## config.mk

```make
export PLATFORM = ihp-sg13g2
export DESIGN_NAME = minterm_sweep_checker_settle_timer
export DESIGN_NICKNAME = d
export VERILOG_FILES = /design/src/rtl/minterm_sweep_checker_settle_timer.sv
export SDC_FILE = /design/constraint.sdc
export NUM_CORES = 1
export LEC_CHECK = 0
export BUFFER_PORTS_ARGS = -buffer_cell sg13g2_buf_2
export CORE_AREA = 20 20 83 86
export CTS_BUF_LIST = sg13g2_buf_8
export CTS_CLUSTER_SIZE = 5
export DETAILED_ROUTE_END_ITERATION = 12
export DIE_AREA = 0 0 103 106
export HOLD_SLACK_MARGIN = 0.15
export SKIP_LAST_GASP = 1
export SLEW_MARGIN = 10
export SYNTH_ARGS = -nofsm -noshare
export SYNTH_HDL_FRONTEND = slang
export SYNTH_SLANG_ARGS = --single-unit
```

## constraint.sdc

```tcl
create_clock -name clk -period 0.8 [get_ports clk]
set_input_delay 0.08 -clock clk [delete_from_list [all_inputs] [get_ports clk]]
set_output_delay 0.08 -clock clk [all_outputs]
set_load 0.02 [all_outputs]
```

## src/rtl/minterm_sweep_checker_settle_timer.sv

```systemverilog
// Clear/enable settle counter; expire is high in the enabled cycle where the
// count has reached SETTLE_CYCLES-1, i.e. after SETTLE_CYCLES enabled cycles.
module minterm_sweep_checker_settle_timer #(
  parameter int SETTLE_CYCLES = 2
) (
  input  logic clk,
  input  logic rst,
  input  logic clr,
  input  logic en,
  output logic expire
);

  localparam logic [3:0] LAST_CNT = 4'(SETTLE_CYCLES - 1);

  logic [3:0] cnt;

  always_ff @(posedge clk or posedge rst) begin
    if (rst) begin
      cnt <= '0;
    end else if (clr) begin
      cnt <= '0;
    end else if (en) begin
      cnt <= cnt + 4'd1;
    end
  end

  assign expire = en && (cnt == LAST_CNT);

endmodule

```

## Word level (Yosys, flattened, before mapping)

Index checks and enable logic that the tools add are counted.
Widths: inputs -> output; s select.

| cells by class | value |
|---|---|
| $add $sub $neg | 1 |
| equality and inequality tests | 1 |
| mux-type cells | 2 |
| reduce and logical (&&, ||, !) cells | 2 |

Operators with widths:

| kind | count |
|---|---|
| $mux 4 | 2 |
| $add 4x1->4 const B | 1 |
| $eq 4x1->1 const B | 1 |
| $reduce_bool 2->1 | 1 |
| $logic_and 1x1->1 | 1 |

| word-level totals | value |
|---|---|
| flip-flop bits (word level) | 4 |
| input port bits | 4 |
| output and inout bits | 1 |

## Longest topological paths before layout

Gate-level depths: netlist (run 1).

| logic depth | value |
|---|---|
| depth in word-level cells | 3 |
| mapped depth | 3 |

## Worst setup path after synthesis (run 1)

Ideal clock, no wire load.

| timing path | value |
|---|---|
| path type | reg2out |
| start point | reg cnt[0] |
| end point | out expire |
| data arrival time | 0.579 ns |
| required time | 0.720 ns |
| slack | 0.141 ns |
| stages on the path, launching flop included | 3 |
| buffers on the path | 0 |
| cells stage by stage | dfrbpq_1 nand2_1 nor4_1 |

| on the way | value |
|---|---|
| longest elaborated chain between the ends | 2 |

RTL lines:

| element | RTL line | source |
|---|---|---|
| start: declaration | 15 | `logic [3:0] cnt;` |
| start signal: assignment | 23 | `cnt <= cnt + 4'd1;` |
| $eq 4x1->1 | 27 | `assign expire = en && (cnt == LAST_CNT);` |
| $logic_and 1x1->1 | 27 |  |
| end: declaration | 10 | `output logic expire` |

Every way passes these cells.

## Worst setup path after layout (run 1)

Same ends and word-level chain as after synthesis.

==> flow_metrics.py, run 1 <==
metrics = {
    "final_layout": {
        "reg_top3": "cnt x4",
        "fill_cells": 289,
        "diodes": 0,
        "multi_input_area_sq_um": 136,
        "regArea_sq_um": 196,
        "synthToLayoutAreaGrowth_pct": 41.1,
        "largest_reg_flops": 4,
        "nets": 31,
        "utilization": 0.122,
        "final_area_sq_um": 461,
        "drive_gt1_frac": 0.320,
        "top_register": "cnt",
    },
    "floorplanning": {
        "io_pins": 5,
        "fp-row-count": 16,
        "die-area_sq_mm": 0.0109,
        "coreArea_sq_mm": 0.00377,
        "tapCellCount": 0,
        "die_x_um": 103,
        "die_h_um": 106,
        "initial_core_util": 0.0865,
    },
    "sta": {
        "min_period_ns": 0.738,
        "maxSlewHeadroom": 0.946,
        "finalSetupTns_ns": 0,
        "final_hold_viol_count": 0,
        "fin_crit_sh": 0.923,
        "drv_slew": 0,
        "drv_fanout": 0,
        "finClkSkew_ns": 0.00160,
        "max_freq_mhz": 1350,
        "tightest_slew_ns": 0.135,
        "finalSetupViolCount": 0,
        "rsz0062_at_grt": "false",
    },
    "cts": {
        "cts-root-buf": "buf_8",
        "cts_made_buffers": 3,
        "cts_tree": "done",
        "clockBufferDepth": 2,
        "htree_levels": 1,
        "clock_latency_ns": 0.12,
        "clk_pin_slew_ns": 0.02,
        "cts_sinks": 4,
        "cts_setup_buffers": 0,
    },
    "global_route": {
        "grt_pass1_wl_um": 871,
        "antenna_found_initial": 0,
        "grt_usage": 0.00848,
        "grt_pass1_vias": 137,
        "grt_remaining_overflow": 0,
        "grt_max_degree": 5,
    },
    "placement": {
        "place.port_buffers": 4,
        "placed_area_sq_um": 363,
        "gp_congestion": 0.469,
    },
    "synthesis": {
        "synth_seq_cells": 4,
        "synth_compound_area_frac": 0,
        "synthSimpleGateAreaFrac": 0.206,
        "ys.flop_type": "dfrbpq_1",
        "synth_top_area_cell": "dfrbpq_1",
        "synthTopCellsByCount": "dfrbpq_1, nor2_1, xor2_1",
        "synth_top_area_share": 0.600,
        "synthXorXnorAreaFrac": 0.178,
        "synth_comb_area_leader": "simple AND/OR/NAND/NOR gates",
        "synth_area_sq_um": 327,
        "synthMuxAreaShare": 0,
        "avgSynthCellArea_sq_um": 19.2,
        "netlist_instances": 17,
        "synth.distinct_cells": 9,
        "synth_nets": 21,
        "ys_seq_area_frac": 0.600,
        "synth_area_leaders": "dfrbpq_1, xor2_1, nor2_1",
        "yosys_warnings": 1,
    },
    "routing": {
        "vias_per_cell": 4.88,
        "wl_um": 588,
        "route.detailed.drc": 0,
        "first_iter_violations": 3,
        "num_vias": 122,
        "wl_per_cell_um": 23.5,
        "dr.pass1.iters": 2,
        "postRouteAntennaNets": 0,
    },
    "worst_setup_path": {
        "critPathKind": "reg -> out",
        "crit_arrival_ns": 0.66,
        "critPathCaptureType": "output port",
        "start_kind": "flip-flop",
        "cp_max_fo": 4,
        "required_ns": 0.72,
    },
    "job": {
        "maxCapViolCount": 0,
    },
    "power_and_ir_drop": {
        "ir_drop_mv": 2.01,
        "powerDensity_mw_per_mm2": 1450,
        "p_total_mw": 0.668,
        "p_leak_nw": 208,
    },
    "status": {
        "status": "completed",
    },
    "worst_hold_path": {
        "hold_class": "in -> reg",
    },
}
-- final timing paths --
kind	startpoint	slack, ns	to	cells after the start
min in group asynchronous	rst	0.23	cnt[3]	2
max reg2reg	cnt[1]	0.10	cnt[3]	3
max in group asynchronous	rst	0.55	cnt[0]	2
min	en	0.18	cnt[0]	3
min reg2reg	cnt[0]	0.35	cnt[0]	2
max	cnt[0]	0.06	expire	3
-- critical path, cell delays in order, from the launching register on --
cell      delay (ns)
dfrbpq_1        0.21
nand2_1         0.10
nor4_2          0.10
buf_2           0.13
-- layer usage --
metal / routed length, um / GRT usage
Metal5: 0 / 0
Metal4: 0 / 0
Metal3: 215 / 0.00987
Metal2: 373 / 0.0267
-- metrics by stage --
stage | instances | setup slack [ns] | hold WS [ns]
finish | 25 | 0.0617 | 0.179
global route | 25 | 0.0145 | 0.183
CTS | 25 | 0.0443 | 0.182
detailed placement | 21 | 0.126 | 0.225
global placement | 21 | 0.165 | 0.223
floorplan | 17 | 0.141 | 0.136
-- power breakdown --
part,total (mW),switching (mW),internal (mW)
clock,0.347,0.0723,0.274
combinational,0.0303,0.0143,0.0160
sequential,0.291,0.00730,0.284
-- area by class of cell --
type                    instances  share of cell area
repair buffers                  5               0.114
inverters                       1              0.0118
flip-flops and latches          4               0.425
multi-input cells              12               0.295
clock buffers                   3               0.154
-- cell usage in the layout (no fill, tap or decap) --
cell type	count
nor2_1	4
dfrbpq_1	4
buf_2	4
xor2_1	3
buf_8	3
nand3_1	1
xnor2_1	1
nand4_1	1
nand2_1	1
nor4_2	1
inv_1	1
dlygate4sd3_1	1
-- cells by family after synthesis --
group / after synthesis
AND/OR/NAND/NOR: 8
XOR/XNOR: 4
buffers and inverters: 1
flip-flops: 4
-- what timing repair did --
action	4_1_cts	5_1_grt
hold endpoints to repair	4	0
hold buffers	1	0
endpoints found under the setup margin	0	1
resized for setup	0	1
Power figures use the tool's default switching activity.
==> inputs of run 2 (changes only) <==
--- a/config.mk
+++ b/config.mk
@@ -6,11 +6,11 @@
 export NUM_CORES = 1
 export LEC_CHECK = 0
 export BUFFER_PORTS_ARGS = -buffer_cell sg13g2_buf_2
-export CORE_AREA = 20 20 83 86
+export CORE_AREA = 18 18 81 84
 export CTS_BUF_LIST = sg13g2_buf_8
 export CTS_CLUSTER_SIZE = 5
 export DETAILED_ROUTE_END_ITERATION = 12
-export DIE_AREA = 0 0 103 106
+export DIE_AREA = 0 0 99 102
 export HOLD_SLACK_MARGIN = 0.15
 export SKIP_LAST_GASP = 1
 export SLEW_MARGIN = 10
==> flow_metrics.py, run 2 (synthesis gave the netlist of run 1 again) <==
metrics = {
    "final_layout": {
        "fill_cells": 308,
        "multi_input_area_sq_um": 136,
        "regArea_sq_um": 196,
        "synthToLayoutAreaGrowth_pct": 41.1,
        "reg_top3": "cnt x4",
        "nets": 31,
        "drive_gt1_frac": 0.320,
        "layout_common_cells": "nor2_1, dfrbpq_1, buf_2",
        "top_register": "cnt",
        "largest_reg_flops": 4,
        "diodes": 0,
        "utilization": 0.115,
    },
    "power_and_ir_drop": {
        "powerDensity_mw_per_mm2": 1450,
        "power_frac_comb": 0.046,
        "ir_drop_mv": 3.28,
        "p_total_mw": 0.666,
        "power.switching_mw": 0.0919,
        "swShare": 0.138,
        "power_frac_clock": 0.517,
        "power.internal_mw": 0.574,
        "p_seq_frac": 0.437,
        "p_leak_nw": 222,
    },
    "sta": {
        "finalSetupTns_ns": 0,
        "fin_ws_ns": 0.0635,
        "min_period_ns": 0.737,
        "fin_crit_sh": 0.921,
        "finalSetupViolCount": 0,
        "max_freq_mhz": 1360,
        "drv_fanout": 0,
        "tightest_slew_ns": 0.110,
        "maxSlewHeadroom": 0.956,
        "finClkSkew_ns": 0.000190,
        "drv_slew": 0,
        "whs_ns": 0.180,
        "final_hold_viol_count": 0,
    },
    "cts": {
        "htree_levels": 1,
        "cts_setup_buffers": 0,
        "clk_pin_slew_ns": 0.02,
        "cts_tree": "done",
        "clock_latency_ns": 0.12,
        "cts_made_buffers": 3,
        "cts_sinks": 4,
        "clockBufferDepth": 2,
        "cts-root-buf": "buf_8",
    },
    "worst_hold_path": {
        "min_from": "en",
        "hold_class": "in -> reg",
    },
    "worst_setup_path": {
        "r2r-end": "cnt[3]",
        "r2r_slack_ns": 0.13,
        "r2r_cells": 3,
        "setup.worst_path.start": "cnt[0]",
        "critPathCaptureType": "output port",
        "crit_arrival_ns": 0.66,
        "cp_max_fo": 4,
        "required_ns": 0.72,
        "critPathKind": "reg -> out",
        "endpoint": "expire",
        "reg2reg_from": "cnt[1]",
        "start_kind": "flip-flop",
    },
    "floorplanning": {
        "die_x_um": 99,
        "tapCellCount": 0,
        "coreArea_sq_mm": 0.00401,
        "initial_core_util": 0.0814,
        "fp-row-count": 17,
        "io_pins": 5,
        "die-area_sq_mm": 0.0101,
        "die_h_um": 102,
    },
    "routing": {
        "wl_metal2_um": 282,
        "vias_per_cell": 5.04,
        "dr.pass1.iters": 2,
        "wl_um": 553,
        "route.detailed.drc": 0,
        "metal3WireLength_um": 271,
        "first_iter_violations": 7,
        "dr_wl_metal4_um": 0,
        "wl_per_cell_um": 22.1,
        "routed.top_layer": "Metal3",
        "num_vias": 126,
        "postRouteAntennaNets": 0,
    },
    "placement": {
        "hpwl_um": 439,
        "preCtsSetupSlack_ns": 0.146,
        "gp_congestion": 0.457,
        "place.port_buffers": 4,
    },
    "global_route": {
        "grt_max_degree": 5,
        "grt_remaining_overflow": 0,
        "grt_pass1_wl_um": 907,
        "grt_usage": 0.0106,
        "antenna_found_initial": 0,
        "grt_pass1_vias": 153,
    },
    "status": {
        "status": "completed",
    },
    "job": {
        "maxCapViolCount": 0,
    },
}
[run 2: cell counts in the layout (fill, tap and decap cells not counted)]
No cell type changed its count.
[run 2: area by class of cell]
cell class                 instances  share of cell area
sequential                         4               0.425
multi-input combinational         12               0.295
timing repair buffer               5               0.114
inverter                           1              0.0118
clock buffer                       3               0.154
[run 2: critical path, stage by stage, from the launching register on]
cell and delay (ns):
dfrbpq_1 0.21, nand2_1 0.10, nor4_2 0.10, buf_2 0.13
[run 2: what timing repair did]
item | CTS | global route
hold buffers | 1 | 0
endpoints found under the setup margin | 0 | 1
resized for setup | 0 | 1
endpoints found under the hold margin | 4 | 0
[run 2: per-stage QoR]
step,std cells,cell area [sq um]
floorplan,17,327
global placement,21,363
detailed placement,21,363
CTS,25,450
global route,25,461
finish,25,461
[run 2: how the worst min path moves through the flow]
stage / slack, ns / end / depth (start not counted)
6_report: 0.18 / cnt[0] / 3
5_1_grt: 0.20 / cnt[0] / 3
2_1_floorplan: 0.14 / cnt[0] / 1
4_1_cts: 0.18 / cnt[0] / 3
3_3_place_gp: 0.22 / cnt[0] / 2
3_5_place_dp: 0.23 / cnt[0] / 2
[run 2: power groups by stage]
stage                     clock network, mW  registers [mW]  logic [mW]
final                                 0.344           0.291      0.0306
after global routing                  0.361           0.292      0.0352
after CTS                             0.349           0.291      0.0307
after detailed placement                  0           0.292      0.0274
after global placement                    0           0.292      0.0272
after floorplan                           0           0.291      0.0153
[run 2: metal layers]
metal | vias up | track usage
Metal4 | 0 | 0
Metal5 | - | 0
Metal1 | 77 | -
Metal2 | 49 | 0.0291
Metal3 | 0 | 0.0149
==> inputs of run 3 (changes only) <==
==> constraint.sdc (replaced) <==
create_clock -name clk -period 0.8 [get_ports clk]
set_input_delay 0.12 -clock clk [delete_from_list [all_inputs] [get_ports clk]]
set_output_delay 0.12 -clock clk [all_outputs]
set_load 0.02 [all_outputs]
==> flow_metrics.py, run 3 (synthesis gave the netlist of run 1 again) <==
metrics = {
    "routing": {
        "postRouteAntennaNets": 0,
        "dr.pass1.iters": 2,
        "wl_per_cell_um": 22.1,
        "vias_per_cell": 5.08,
        "wl_um": 552,
        "route.detailed.drc": 0,
        "first_iter_violations": 7,
        "num_vias": 127,
    },
    "sta": {
        "finalSetupViolCount": 0,
        "finClkSkew_ns": 0.000190,
        "final_hold_viol_count": 0,
        "finalSetupTns_ns": 0,
        "drv_slew": 0,
        "maxSlewHeadroom": 0.956,
        "min_period_ns": 0.748,
        "tightest_slew_ns": 0.110,
        "fin_crit_sh": 0.935,
        "max_freq_mhz": 1340,
        "drv_fanout": 0,
    },
    "floorplanning": {
        "tapCellCount": 0,
        "die_x_um": 99,
        "initial_core_util": 0.0814,
        "die-area_sq_mm": 0.0101,
        "die_h_um": 102,
        "io_pins": 5,
        "coreArea_sq_mm": 0.00401,
        "fp-row-count": 17,
    },
    "final_layout": {
        "nets": 31,
        "layout_common_cells": "nor2_1, dfrbpq_1, buf_2",
        "synthToLayoutAreaGrowth_pct": 42.2,
        "largest_reg_flops": 4,
        "final_area_sq_um": 464,
        "utilization": 0.116,
        "reg_top3": "cnt x4",
        "drive_gt1_frac": 0.360,
        "top_register": "cnt",
        "diodes": 0,
        "fin_cells": 25,
    },
    "worst_setup_path": {
        "r2r_slack_ns": 0.13,
        "cp_slowest_stage_delay_ns": 0.21,
        "r2r_cells": 3,
        "crit_chain": "nand2_2, nor4_2, buf_2",
        "cp_max_fo": 4,
        "critical_path.n_buffers_inverters": 1,
        "reg2reg_from": "cnt[1]",
        "required_ns": 0.68,
        "start_kind": "flip-flop",
        "cp_top_family": "flip-flops",
        "r2r-end": "cnt[3]",
        "crit_arrival_ns": 0.63,
        "critPathKind": "reg -> out",
        "critPathCaptureType": "output port",
        "cp_slowest_cell": "dfrbpq_1",
    },
    "worst_hold_path": {
        "min_from": "en",
        "hold_class": "in -> reg",
        "min_to": "cnt[0]",
        "hold_depth": 3,
    },
    "placement": {
        "place.port_buffers": 4,
        "hpwl_um": 439,
        "dp.cells": 21,
        "placed_area_sq_um": 363,
        "gp_congestion": 0.457,
    },
    "cts": {
        "clockBufferDepth": 2,
        "cts_made_buffers": 3,
        "cts_setup_buffers": 0,
        "cts-root-buf": "buf_8",
        "htree_levels": 1,
        "clock_latency_ns": 0.12,
        "cts_sinks": 4,
        "cts_tree": "done",
        "clk_pin_slew_ns": 0.02,
    },
    "power_and_ir_drop": {
        "powerDensity_mw_per_mm2": 1440,
        "ir_drop_mv": 3.28,
        "p_total_mw": 0.667,
        "p_leak_nw": 222,
    },
    "global_route": {
        "grt_remaining_overflow": 0,
        "grt_pass1_wl_um": 907,
        "antenna_found_initial": 0,
        "grt_usage": 0.0106,
        "grt_max_degree": 5,
        "grt_pass1_vias": 153,
    },
    "status": {
        "status": "completed",
    },
    "job": {
        "maxCapViolCount": 0,
    },
}
[run 3: changes by cell type in the layout (fill, tap and decap cells not counted)]
cell     previous run  this run
nand2_1             1         0
nand2_2             0         1
[run 3: worst max-delay path by stage]
stage,startpoint,endpoint,slack (ns),cells after the start
6_report,cnt[0],expire,0.05,3
3_5_place_dp,cnt[0],expire,0.14,3
5_1_grt,cnt[0],expire,-0.006,3
4_1_cts,cnt[0],expire,0.003,3
3_3_place_gp,cnt[0],expire,0.13,3
2_1_floorplan,cnt[0],expire,0.10,2
[run 3: area by class of cell]
cell class                 instances  area, sq um
fill                             307         3550
sequential                         4          196
multi-input combinational         12          140
clock buffer                       3         70.8
timing repair buffer               5         52.6
inverter                           1         5.44
[run 3: through the flow]
step	hold WS, ns	worst slack, ns
after floorplan	0.176	0.101
after global placement	0.261	0.130
after detailed placement	0.266	0.138
after CTS	0.222	0.00342
after global routing	0.242	-0.00637
final	0.225	0.0521
[run 3: where the power goes]
part	switching, mW	internal (mW)
Sequential	0.00754	0.284
Combinational	0.0149	0.0163
Clock	0.0703	0.274
Total	0.0927	0.574
[run 3: per-layer routing]
| layer | wire length, um | GRT usage |
|---|---|---|
| Metal5 | 0 | 0 |
| Metal4 | 0 | 0 |
| Metal3 | 271 | 0.0149 |
| Metal2 | 281 | 0.0291 |
[run 3: worst register-to-register path, stage by stage (launching register included)]
cell	delay, ns
dfrbpq_1	0.22
nand4_1	0.15
xor2_1	0.13
nor2_1	0.05
[run 3: repair_timing]
action / CTS / global route
hold endpoints to repair: 4 / 0
hold buffers: 1 / 0
setup endpoints to repair: 0 / 1
resized for setup: 0 / 2
